==> src/rtl/serdiv.sv <==
// serdiv: restoring shift/subtract divider, one quotient bit per clock.
// Optional feature: define SERDIV_SIGNED_EN for two's-complement operands
// (magnitudes are divided, quotient truncates toward zero, remainder takes
// the sign of the dividend). Without the macro the block is purely unsigned.
// Handshake: start is taken on a rising edge only in IDLE or DONE; busy is high
// for the whole calculation, and done pulses for one cycle when q/r/dbz update.
module serdiv #(
  parameter int WIDTH = 8
) (
  input  logic             clk,
  input  logic             rst_n,
  input  logic             start,
  input  logic [WIDTH-1:0] a,
  input  logic [WIDTH-1:0] b,
  output logic             busy,
  output logic             done,
  output logic [WIDTH-1:0] q,
  output logic [WIDTH-1:0] r,
  output logic             dbz,
  output logic [1:0]       dbg_state
);

  localparam int CW = $clog2(WIDTH);

  typedef enum logic [1:0] {
    S_IDLE = 2'd0,
    S_CALC = 2'd1,
    S_DONE = 2'd2
  } state_t;

  state_t           r_state;
  state_t           w_next;
  logic [CW-1:0]    r_cnt;
  logic [WIDTH-1:0] r_rem;
  logic [WIDTH-1:0] r_quo;
  logic [WIDTH-1:0] r_div;
  logic [WIDTH-1:0] r_q;
  logic [WIDTH-1:0] r_r;
  logic             r_dbz;

  logic             w_accept;
  logic             w_last;
  logic             w_bzero;
  logic [WIDTH:0]   w_trial;
  logic [WIDTH:0]   w_diff;
  logic             w_qbit;
  logic [WIDTH-1:0] w_rem_nxt;
  logic [WIDTH-1:0] w_quo_nxt;
  logic [WIDTH-1:0] w_mag_a;
  logic [WIDTH-1:0] w_mag_b;
  logic [WIDTH-1:0] w_res_q;
  logic [WIDTH-1:0] w_res_r;

  assign w_accept = start && ((r_state == S_IDLE) || (r_state == S_DONE));
  assign w_last   = (r_cnt == CW'(WIDTH - 1));
  assign w_bzero  = (b == '0);

  // One restoring step: shift the next dividend bit (MSB-first) into the
  // partial remainder, subtract the divisor, keep or restore on the sign.
  // The dividend register doubles as the quotient shift register.
  assign w_trial   = {r_rem, r_quo[WIDTH-1]};
  assign w_diff    = w_trial - {1'b0, r_div};
  assign w_qbit    = ~w_diff[WIDTH];
  assign w_rem_nxt = w_qbit ? w_diff[WIDTH-1:0] : w_trial[WIDTH-1:0];
  assign w_quo_nxt = {r_quo[WIDTH-2:0], w_qbit};

`ifdef SERDIV_SIGNED_EN
  logic r_neg_q;
  logic r_neg_r;
  // Magnitudes feed the unsigned core; signs are reapplied on the final step.
  // The most-negative value maps to itself, which the unsigned core reads
  // correctly as 2^(WIDTH-1), so most-negative / -1 returns most-negative.
  assign w_mag_a = a[WIDTH-1] ? (-a) : a;
  assign w_mag_b = b[WIDTH-1] ? (-b) : b;
  assign w_res_q = r_neg_q ? (-w_quo_nxt) : w_quo_nxt;
  assign w_res_r = r_neg_r ? (-w_rem_nxt) : w_rem_nxt;

  // Capture operand signs when a request is accepted.
  always_ff @(posedge clk or negedge rst_n) begin
    if (!rst_n) begin
      r_neg_q <= 1'b0;
      r_neg_r <= 1'b0;
    end else if (w_accept) begin
      r_neg_q <= a[WIDTH-1] ^ b[WIDTH-1];
      r_neg_r <= a[WIDTH-1];
    end
  end
`else
  assign w_mag_a = a;
  assign w_mag_b = b;
  assign w_res_q = w_quo_nxt;
  assign w_res_r = w_rem_nxt;
`endif

  // State register.
  always_ff @(posedge clk or negedge rst_n) begin
    if (!rst_n) r_state <= S_IDLE;
    else        r_state <= w_next;
  end

  // Next-state logic; a zero divisor skips CALC entirely.
  always_comb begin
    w_next = r_state;
    case (r_state)
      S_IDLE:  if (start) w_next = w_bzero ? S_DONE : S_CALC;
      S_CALC:  if (w_last) w_next = S_DONE;
      S_DONE:  if (start) w_next = w_bzero ? S_DONE : S_CALC;
               else       w_next = S_IDLE;
      default: w_next = S_IDLE;
    endcase
  end

  // Moore outputs decoded from the state.
  always_comb begin
    busy      = (r_state == S_CALC);
    done      = (r_state == S_DONE);
    dbg_state = r_state;
  end

  // Datapath: operand capture, iteration, and result registers that only
  // change on the edge entering DONE so q/r never show partial values.
  always_ff @(posedge clk or negedge rst_n) begin
    if (!rst_n) begin
      r_cnt <= '0;
      r_rem <= '0;
      r_quo <= '0;
      r_div <= '0;
      r_q   <= '0;
      r_r   <= '0;
      r_dbz <= 1'b0;
    end else if (w_accept) begin
      r_cnt <= '0;
      r_rem <= '0;
      r_quo <= w_mag_a;
      r_div <= w_mag_b;
      if (w_bzero) begin
        r_q   <= '1;
        r_r   <= a;
        r_dbz <= 1'b1;
      end
    end else if (r_state == S_CALC) begin
      r_cnt <= r_cnt + CW'(1);
      r_rem <= w_rem_nxt;
      r_quo <= w_quo_nxt;
      if (w_last) begin
        r_q   <= w_res_q;
        r_r   <= w_res_r;
        r_dbz <= 1'b0;
      end
    end
  end

  assign q   = r_q;
  assign r   = r_r;
  assign dbz = r_dbz;

endmodule

==> config.mk <==
export PLATFORM = asap7
export DESIGN_NAME = serdiv
export DESIGN_NICKNAME = d
export VERILOG_FILES = /design/src/rtl/serdiv.sv
export SDC_FILE = /design/constraint.sdc
export NUM_CORES = 1
export LEC_CHECK = 0
export ABC_AREA = 1
export BUFFER_PORTS_ARGS = -buffer_cell BUFx3_ASAP7_75t_R
export CAP_MARGIN = 0
export CORE_ASPECT_RATIO = 0.6
export CORE_MARGIN = 0.5
export CORE_UTILIZATION = 55
export CORNER = WC
export CTS_CLUSTER_DIAMETER = 30
export DETAILED_ROUTE_END_ITERATION = 10
export PLACE_DENSITY = 0.79
export SLEW_MARGIN = 20
export SYNTH_ARGS = -nofsm -noshare
export SYNTH_HDL_FRONTEND = slang
export SYNTH_SLANG_ARGS = --single-unit
export TNS_END_PERCENT = 1
==> constraint.sdc <==
# times in ps, capacitances in fF
create_clock -name clk -period 590 [get_ports clk]
set_input_delay 0 -clock clk [delete_from_list [all_inputs] [get_ports clk]]
set_output_delay 0 -clock clk [all_outputs]
set_load 0.5 [all_outputs]
Word level (Yosys, flattened, before mapping):

Index checks and enable logic that the tools add are counted.

* register bits after elaboration: 46
* output and inout port bits: 21
* logic and storage cells: 49

* add/sub/neg operators: 2
* equality and inequality tests: 6
* muxes and demuxes: 24
* bitwise gates (word level): 1
* reduce and logical (&&, ||, !) cells: 8

Operator list (number)
* $mux W8: 13
* $sub A9 B8 Y9: 1
* $logic_not A8 Y1: 1
* $mux W2: 4
* $mux W3: 2
* $pmux W2 S3: 1
* $mux W1: 4
* $ne A2 B1 Y1 const B: 2
* $reduce_bool A2 Y1: 2
* $add A3 B1 Y3 const B: 1
* $eq A3 B3 Y1 const B: 1
* $reduce_and A3 Y1: 1
* $eq A2 B1 Y1 const B: 1
* $eq A2 B2 Y1 const B: 1
* $logic_not A2 Y1: 1
* $ne A2 B2 Y1 const B: 1
* $reduce_and A2 Y1: 1
* $logic_and A1 B1 Y1: 1
* $logic_or A1 B1 Y1: 1
* $not A1 Y1: 1

Depth between registers and ports, before layout:

Gate-level depths: netlist (run 1).

* word-level depth: 5
* gate-level depth with buffers: 12
* mapped depth without buffers: 12

Worst setup path before layout (run 1):

OpenSTA, ideal clock, no wires.

* path kind: register to register
* start: register r_quo[7]
* end: register r_rem[7]
* setup time: 39.4 ps
* data arrival time: 489.8 ps
* path slack: 60.8 ps
* cell stages (with the launch flop): 13
* buffers on the path: 0
* clock period less this slack: 529.2 ps
* cell sequence: DFFASRHQNx1 -> INVx1 -> NOR2x1 -> FAx1 -> INVx1 -> FAx1 -> OAI21x1 -> AOI21x1 -> AOI21x1 -> XOR2x2 -> NOR2x1 -> OAI21x1 -> AOI21x1

* cells in the longest elaborated chain, start to end: 4

RTL lines
* start, declared: RTL line 35 `logic [WIDTH-1:0] r_quo;`
* start signal, assigned: RTL line 134 `r_quo <= w_mag_a;`
* start signal, assigned: RTL line 144 `r_quo <= w_quo_nxt;`
* $sub A9 B8 Y9: RTL line 62 `assign w_diff = w_trial - {1'b0, r_div};`
* $mux W8: RTL line 64 `assign w_rem_nxt = w_qbit ? w_diff[WIDTH-1:0] : w_trial[WIDTH-1:0];`
* $mux W8: RTL line 141 `end else if (r_state == S_CALC) begin`
* $mux W8: RTL line 131 `end else if (w_accept) begin`
* end signal, assigned: RTL line 143 `r_rem <= w_rem_nxt;`
* end, declared: RTL line 34 `logic [WIDTH-1:0] r_rem;`

Every way passes these cells. The select of a mux whose other input is x is not followed.
A chain may end at the register's enable or synchronous reset.

Final worst setup path (run 1):

Same ends and word-level chain as after synthesis.

==> impl_metrics.py, run 1 <==
metrics = {
    "status": {
        "status": "complete, but fails checks",
        "violations": "negative hold slack",
    },
    "power": {
        "max-vdd-ir-drop_v": 0.00551,
        "power_density_nw_per_um2": 10500,
        "leakagePower_uw": 0.473,
    },
    "cts": {
        "cts_setup_buffers": 0,
        "cts_tree": "done",
        "cts_root_buf": "BUFx4",
        "cts_sinks": 46,
        "cts-buffers-inserted": 5,
        "clock_tree.htree_level_count": 2,
        "clock_latency_ps": 85,
        "clkTransAtPathRegs_ps": 45,
        "clock_path_buffers": 2,
        "hold_buffers": 45,
    },
    "hold_path": {
        "hp-class": "in2async",
    },
    "timing": {
        "setup_ws_ps": 27.1,
        "post-route-period-util_pct": 95.4,
        "rsz0062_at_grt": "false",
        "finalSetupViolCount": 0,
        "fmax_mhz": 1780,
        "whs_ps": -0.924,
        "relSlewSlack_pct": 49.2,
        "tightest_slew_ps": 163,
        "tns_ps": 0,
        "period_needed_ps": 563,
        "skew_ps": 6.94,
        "hold_viol_final": 4,
        "drv_slew": 0,
    },
    "yosys": {
        "yosys_warnings": 1,
        "syn_inst": 288,
        "synth_area_leaders": "DFFASRHQNx1 43%, AOI21x1 9.3%, NOR2x1 6.3%",
        "syn_avg_cell_area_sq_um": 0.140,
        "yosysTopAreaCell": "DFFASRHQNx1",
        "ys_seq_elements": 46,
        "synth_top_area_share_pct": 43.4,
        "ys_seq_area_share_pct": 43.4,
        "synth_cell_types": 28,
        "synth_area_sq_um": 40.2,
    },
    "finish": {
        "multi_input_area_sq_um": 19.4,
        "layout-drive-gt1-share_pct": 32.5,
        "n_fill_cell": 370,
        "regArea_sq_um": 17.4,
        "fin_nets": 438,
        "final_cell_mix": "49 x INVx1, 47 x BUFx2, 46 x DFFASRHQNx1, 46 x TIEHIx1, 39 x BUFx3",
        "final_common_cell": "INVx1",
        "areaGrowthSynthToFinish_pct": 26.4,
        "diodes": 0,
    },
    "worst_setup_path": {
        "crit_chain": "INVx1 -> NOR2x1 -> FAx1 -> INVx1 -> FAx1 -> OAI21x1 -> AOI21x1 -> AOI21x1 -> XOR2x2 -> NOR2x1 -> OAI21x1 -> AOI21x1",
        "cp-start-kind": "flop",
        "path_class": "reg2reg",
        "crit_top_cell": "AOI21x1",
        "crit_required_ps": 642,
        "critPathMaxFanout": 3,
        "crit_arrival_ps": 615,
        "critPathSlowestCell": "DFFASRHQNx1",
        "cp_num_buf_inv": 2,
        "cpPeakStageDelay_ps": 115,
        "rr_worst_depth": 12,
        "crit_path_end_kind": "flop",
        "cp_top_family": "compound AO/OA/AOI/OAI gates",
        "worstSetupPathDepth": 12,
    },
    "route": {
        "first_iter_violations": 78,
        "num_vias": 3005,
        "ant_nets": 0,
        "dr.pass1.iters": 4,
        "viasPerCell": 6.45,
        "route.detailed.drc": 0,
        "wirelength_um": 832,
        "routedWlPerCell_um": 1.79,
    },
    "placement": {
        "place_congestion": 0.583,
        "io_buffers": 39,
        "dp_slack_ps": 33.3,
        "hpwl_um": 597,
    },
    "flow_run": {
        "maxCapViolCount": 0,
    },
    "die": {
        "rows": 24,
        "initial_core_util_pct": 56.6,
        "die_h_um": 7.62,
        "pin_count": 40,
        "dieArea_sq_um": 91.8,
        "core_sq_um": 71.0,
        "fp.dieW_um": 12.0,
    },
    "global_route": {
        "grt_pass1_vias": 2818,
        "overflow": 0,
        "grt_pass1_wl_um": 1370,
        "grt_max_degree": 47,
        "grt_usage_pct": 11.9,
    },
}
power breakdown:
group          internal (uW)  leakage, uW  switching, uW  total, uW
registers                125        0.114           36.8        162
logic                    149        0.347            182        332
clock network           14.7       0.0131           26.5       41.2
total                    289        0.473            246        535
state kept, by name, indices dropped and copies added (netlist names):
signal	flops
dbg_state	2
dbz	1
q	8
r	8
r_cnt	3
r_div	8
r_quo	8
r_rem	8
metrics by stage:
stage	util (%)	total power, uW	area [sq um]	hold WS (ps)	instances
floorplan	-	437	42.2	-28.2	333
global placement	65.4	484	46.5	36.7	413
detailed placement	65.4	488	46.5	37.1	413
CTS	71.6	534	50.8	6.22	466
global route	71.6	557	50.8	2.52	466
finish	71.6	535	50.8	-0.924	466
cell usage after synthesis:
cell	instances
FAx1	2
AO221x1	7
AOI211x1	1
AND2x2	19
TIEHIx1	1
BUFx3	4
NOR2x1	29
BUFx2	6
INVx1	50
OAI21x1	15
XNOR2x1	4
XNOR2x2	3
AND3x1	19
NAND2x2	3
NAND2x1	6
OR3x1	3
DFFASRHQNx1	46
INVx2	4
OAI22x1	1
OA21x2	2
NAND3x2	1
XOR2x2	2
AOI21x1	32
AO32x1	1
BUFx4f	1
AO21x1	14
NOR2x2	5
AOI22x1	7
area by class of cell:
cell class	count	area share (%)
Clock buffer	5	1.00
Clock inverter	3	1.00
Inverter	54	4.79
Multi-Input combinational cell	176	38.2
Sequential cell	46	34.3
Tap cell	48	2.75
Tie cell	46	3.96
Timing Repair Buffer	88	14.0
final timing paths:
check	to	from	slack [ps]
max	r_rem[7]	r_quo[7]	27
min	r[3]	rst_n	-0.9
max reg2reg	r_rem[7]	r_quo[7]	27
min reg2reg	q[5]	r_quo[4]	81
max in group asynchronous	r_quo[5]	rst_n	539
min in group clk	r_quo[0]	start	14
worst reg2reg max path, delay by kind of cell, from the launching register on:
| family | cells | stage delay, ps |
|---|---|---|
| AOI/OAI and AO/OA | 5 | 143 |
| adders and majority gates | 2 | 116 |
| DFF | 1 | 115 |
| buffers and inverters | 2 | 69 |
| and+or+nand+nor | 2 | 45 |
| xor gates and xnor gates | 1 | 43 |
cells by family (layout without fill, tap and decap cells):
| group | after synthesis | count (layout) | share of synthesized area [%] |
|---|---|---|---|
| xor gates and xnor gates | 9 | 9 | 3.73 |
| adders and majority gates | 2 | 2 | 1.02 |
| DFF | 46 | 46 | 43.4 |
| and+or+nand+nor | 85 | 85 | 20.2 |
| buffers and inverters | 65 | 150 | 8.27 |
| other | 1 | 46 | 0.109 |
| AOI/OAI and AO/OA | 80 | 80 | 23.4 |
routing by layer:
layer  global-route usage (%)  vias up  routed length [um]
M1                          -     1125                   -
M2                       30.6     1602                 297
M3                       22.0      250                 390
M4                       3.50       28                 126
M5                       2.15        0                  17
M6                          0        0                   0
M7                          0        -                   0
No activity file was read; power rests on OpenSTA's default activity.
==> run 2: changes to the inputs <==
PLACE_DENSITY = not set   (was 0.79)
PLACE_DENSITY_LB_ADDON = 0.08   (was not set)
==> impl_metrics.py, run 2 (synthesis results as in run 1) <==
metrics = {
    "placement": {
        "io_buffers": 39,
        "hpwl_um": 576,
        "place_congestion": 0.558,
        "dp_slack_ps": 52.4,
    },
    "timing": {
        "relSlewSlack_pct": 34.6,
        "tns_ps": 0,
        "setup_ws_ps": 43.7,
        "finalSetupViolCount": 0,
        "skew_ps": 6.89,
        "drv_slew": 0,
        "tightest_slew_ps": 209,
        "rsz0062_at_grt": "false",
        "post-route-period-util_pct": 92.6,
        "period_needed_ps": 546,
        "fmax_mhz": 1830,
        "hold_viol_final": 0,
    },
    "power": {
        "combPwrFrac_pct": 62.0,
        "switching_share_pct": 45.0,
        "power_uw": 531,
        "internal_power_uw": 292,
        "max-vdd-ir-drop_v": 0.00539,
        "power_density_nw_per_um2": 10500,
        "switching_power_uw": 239,
        "seqPwrFrac_pct": 30.6,
        "leakagePower_uw": 0.470,
        "p_clk_share_pct": 7.4,
    },
    "finish": {
        "final_cell_mix": "50 x INVx1, 48 x BUFx2, 46 x DFFASRHQNx1, 46 x TIEHIx1, 39 x BUFx3",
        "fin_util_pct": 71.1,
        "regArea_sq_um": 17.4,
        "areaGrowthSynthToFinish_pct": 25.6,
        "diodes": 0,
        "multi_input_area_sq_um": 19.4,
        "n_fill_cell": 368,
        "fin_nets": 438,
        "layout-drive-gt1-share_pct": 32.1,
        "final_common_cell": "INVx1",
    },
    "route": {
        "dr.pass1.iters": 2,
        "viasPerCell": 6.32,
        "first_iter_violations": 55,
        "num_vias": 2940,
        "route.detailed.drc": 0,
        "ant_nets": 0,
        "wirelength_um": 764,
        "routedWlPerCell_um": 1.64,
    },
    "global_route": {
        "overflow": 0,
        "grt_pass1_wl_um": 1230,
        "grt_max_degree": 47,
        "grt_pass1_vias": 2624,
        "grt_usage_pct": 10.5,
    },
    "cts": {
        "cts-buffers-inserted": 5,
        "clkTransAtPathRegs_ps": 40,
        "cts_sinks": 46,
        "cts_tree": "done",
        "clock_tree.htree_level_count": 2,
        "clock_path_buffers": 2,
        "cts_root_buf": "BUFx4",
        "clock_latency_ps": 83,
    },
    "status": {
        "status": "completed",
    },
    "die": {
        "pin_count": 40,
        "die_h_um": 7.62,
        "core_sq_um": 71.0,
        "rows": 24,
        "initial_core_util_pct": 56.6,
        "fp.dieW_um": 12.0,
        "dieArea_sq_um": 91.8,
    },
    "worst_setup_path": {
        "r2r-start": "r_quo[7]",
        "r2r_slack_ps": 44,
        "cp-start-kind": "flop",
        "timing.rr.end": "r_rem[7]",
        "crit_required_ps": 638,
        "crit_top_cell": "AOI21x1",
        "cpPeakStageDelay_ps": 98,
        "crit_arrival_ps": 594,
        "path_class": "reg2reg",
        "rr_worst_depth": 12,
        "cp-startpoint": "r_quo[7]",
        "crit_chain": "INVx1 -> NOR2x1 -> FAx1 -> INVx1 -> FAx1 -> OAI21x1 -> AOI21x1 -> AOI21x1 -> XOR2x2 -> NOR2x1 -> OAI21x1 -> AOI21x1",
        "critPathMaxFanout": 3,
        "crit_path_end_kind": "flop",
        "critPathSlowestCell": "DFFASRHQNx1",
    },
    "hold_path": {
        "min_from": "a[2]",
        "hp-class": "in2reg",
        "hold_depth": 5,
        "whs_endpoint": "r[2]",
    },
    "flow_run": {
        "maxCapViolCount": 0,
    },
}
==> run 2: power groups by stage <==
stage | combinational, uW | sequential, uW | clock [uW]
global route | 346 | 165 | 41.7
CTS | 329 | 162 | 39.9
detailed placement | 322 | 164 | 0
floorplan | 281 | 156 | 0
global placement | 320 | 164 | 0
finish | 329 | 162 | 39.4
==> run 2: final cells by class <==
class	count	area share [%]
clock inverter	1	0.144
timing repair buffer	88	14.0
tap	48	2.77
inverter	54	4.79
multi-input combinational	176	38.4
sequential	46	34.5
clock buffer	6	1.36
tie	46	3.98
==> run 2: critical path, delay by kind of cell (launching register included) <==
kind / cells / cell delay, ps
compound gates: 5 / 143
fa+ha+maj: 2 / 118
simple gates: 2 / 43
buf+inv: 2 / 67
flops: 1 / 98
xor+xnor: 1 / 43
==> run 2: worst max-delay path by stage <==
stage	end	slack [ps]	cells after the start
6_report	r_rem[7]	44	12
5_1_grt	r_rem[7]	30	12
4_1_cts	r_rem[7]	47	12
3_5_place_dp	r_rem[7]	52	12
3_3_place_gp	r_rem[7]	61	12
2_1_floorplan	r_rem[7]	61	12
==> run 2: through the flow <==
stage / hold WS, ps / std cells / instance area (sq um)
after floorplan: -28.2 / 333 / 42.2
after CTS: 0.178 / 462 / 50.3
after global routing: 0.0391 / 465 / 50.5
after global placement: 36.5 / 413 / 46.4
final: 0.276 / 465 / 50.5
after detailed placement: 37.9 / 413 / 46.4
==> run 2: routing by layer <==
metal / global-route usage [%] / share of wire, % / vias up / wire [um]
M2: 28.2 / 41 / 1588 / 315
M6: 0 / 0 / 0 / 0
M3: 18.8 / 45 / 197 / 343
M7: 0 / 0 / - / 0
M4: 2.61 / 12 / 28 / 88
M1: - / - / 1127 / -
M5: 2.15 / 2.2 / 0 / 17
==> run 2: timing repair <==
action	4_1_cts	5_1_grt
hold endpoints to repair	71	3
setup buffers	0	0
hold buffers	42	3
==> run 3: changes to the inputs <==
MAX_ROUTING_LAYER = M5   (was not set)
==> impl_metrics.py, run 3 (synthesis results as in run 1) <==
metrics = {
    "worst_setup_path": {
        "path_class": "reg2reg",
        "crit_top_cell": "AOI21x1",
        "r2r-start": "r_quo[7]",
        "rr_worst_depth": 12,
        "crit_arrival_ps": 597,
        "endpoint": "r_rem[7]",
        "crit_required_ps": 639,
        "crit_chain": "INVx1 -> NOR2x1 -> FAx1 -> INVx1 -> FAx1 -> OAI21x1 -> AOI21x1 -> AOI21x1 -> XOR2x2 -> NOR2x1 -> OAI21x1 -> AOI21x1",
        "cp-startpoint": "r_quo[7]",
        "critPathMaxFanout": 3,
        "timing.rr.end": "r_rem[7]",
        "cpPeakStageDelay_ps": 102,
        "crit_path_end_kind": "flop",
        "r2r_slack_ps": 42,
        "cp-start-kind": "flop",
        "critPathSlowestCell": "DFFASRHQNx1",
    },
    "global_route": {
        "grt_max_degree": 47,
        "m3_usage_pct": 19.7,
        "grt_usage_pct": 13.9,
        "overflow": 0,
        "m2_usage_pct": 28.3,
        "grt_pass1_vias": 2653,
        "use_m4_pct": 2.78,
        "grt_pass1_wl_um": 1260,
        "gr-max-usage-layer": "M2",
    },
    "flow_run": {
        "maxCapViolCount": 0,
    },
    "route": {
        "m2Wirelength_um": 310,
        "viasPerCell": 6.34,
        "first_iter_violations": 29,
        "m3_length_um": 352,
        "m4_wirelength_um": 85,
        "num_vias": 2948,
        "dr.pass1.iters": 3,
        "routedWlPerCell_um": 1.65,
        "route.detailed.drc": 0,
        "ant_nets": 0,
        "wirelength_um": 767,
    },
    "timing": {
        "tns_ps": 0,
        "skew_ps": 6.52,
        "rsz0062_at_grt": "false",
        "drv_slew": 0,
        "whs_ps": 1.17,
        "relSlewSlack_pct": 34.2,
        "finalSetupViolCount": 0,
        "tightest_slew_ps": 211,
        "post-route-period-util_pct": 92.9,
        "period_needed_ps": 548,
        "fmax_mhz": 1830,
        "hold_viol_final": 0,
    },
    "die": {
        "fp.dieW_um": 12.0,
        "initial_core_util_pct": 56.6,
        "dieArea_sq_um": 91.8,
        "pin_count": 40,
        "core_sq_um": 71.0,
        "rows": 24,
        "die_h_um": 7.62,
    },
    "cts": {
        "clock_tree.htree_level_count": 2,
        "clkTransAtPathRegs_ps": 41,
        "clock_latency_ps": 82,
        "cts-buffers-inserted": 5,
        "cts_tree": "done",
        "clock_path_buffers": 2,
        "cts_root_buf": "BUFx4",
        "cts_sinks": 46,
    },
    "finish": {
        "final_cell_mix": "50 x INVx1, 48 x BUFx2, 46 x DFFASRHQNx1, 46 x TIEHIx1, 39 x BUFx3",
        "fin_nets": 437,
        "diodes": 0,
        "n_fill_cell": 383,
        "layout-drive-gt1-share_pct": 32.1,
        "final_common_cell": "INVx1",
        "fin_util_pct": 71.2,
        "areaGrowthSynthToFinish_pct": 25.7,
    },
    "power": {
        "leakagePower_uw": 0.472,
        "max-vdd-ir-drop_v": 0.00578,
        "power_density_nw_per_um2": 10600,
    },
    "status": {
        "status": "completed",
    },
    "hold_path": {
        "hp-class": "in2reg",
    },
    "placement": {
        "hpwl_um": 579,
        "place_congestion": 0.625,
        "io_buffers": 39,
    },
}
-- run 3: repair_timing --
item / 4_1_cts / 5_1_grt
hold buffers: 43 / 1
setup buffers: 0 / 0
endpoints found under the hold margin: 71 / 1
-- run 3: worst max-delay path: cells and delay by family (launching register included) --
family | cells | cell delay [ps]
adder cells (fa/ha/maj) | 2 | 117
AND/OR/NAND/NOR | 2 | 44
AO/OA/AOI/OAI | 5 | 142
buffers and inverters | 2 | 68
XOR/XNOR | 1 | 43
flip-flops | 1 | 102
-- run 3: worst min path at each step --
stage	cells past startpoint	endpoint	slack, ps	from
floorplan	0	dbg_state[0]	-28	rst_n
global placement	2	r_div[3]	37	b[3]
detailed placement	2	r_div[3]	38	b[3]
CTS	5	r[5]	0.3	a[5]
global route	4	r_quo[2]	0.7	a[2]
finish	5	r[2]	1	a[2]
-- run 3: area by class of cell --
cell class | count | area, sq um | area share (%)
timing repair buffer | 87 | 6.98 | 13.8
inverter | 54 | 2.42 | 4.79
multi-input combinational | 176 | 19.4 | 38.4
clock buffer | 7 | 0.787 | 1.56
tie | 46 | 2.01 | 3.98
clock inverter | 1 | 0.102 | 0.202
tap | 48 | 1.40 | 2.77
sequential | 46 | 17.4 | 34.5
-- run 3: report_power, final --
| group | internal, uW | switching, uW | total (uW) |
|---|---|---|---|
| clock | 19.7 | 23.4 | 43.1 |
| combinational | 150 | 179 | 329 |
| sequential | 125 | 37.0 | 162 |
-- run 3: metal layers --
layer / vias up / share of wire, %
M5: 0 / 2.5
M7: - / 0
M1: 1127 / -
M3: 192 / 46
M6: 0 / 0
M2: 1603 / 40
M4: 26 / 11
-- run 3: per-stage QoR --
stage	instance area, sq um	worst slack [ps]	cells	total power, uW
after floorplan	42.2	60.8	333	437
after global placement	46.4	60.9	413	483
after detailed placement	46.4	48.1	413	487
after CTS	50.5	42.2	464	535
after global routing	50.5	21.9	465	557
final	50.5	42.1	465	534
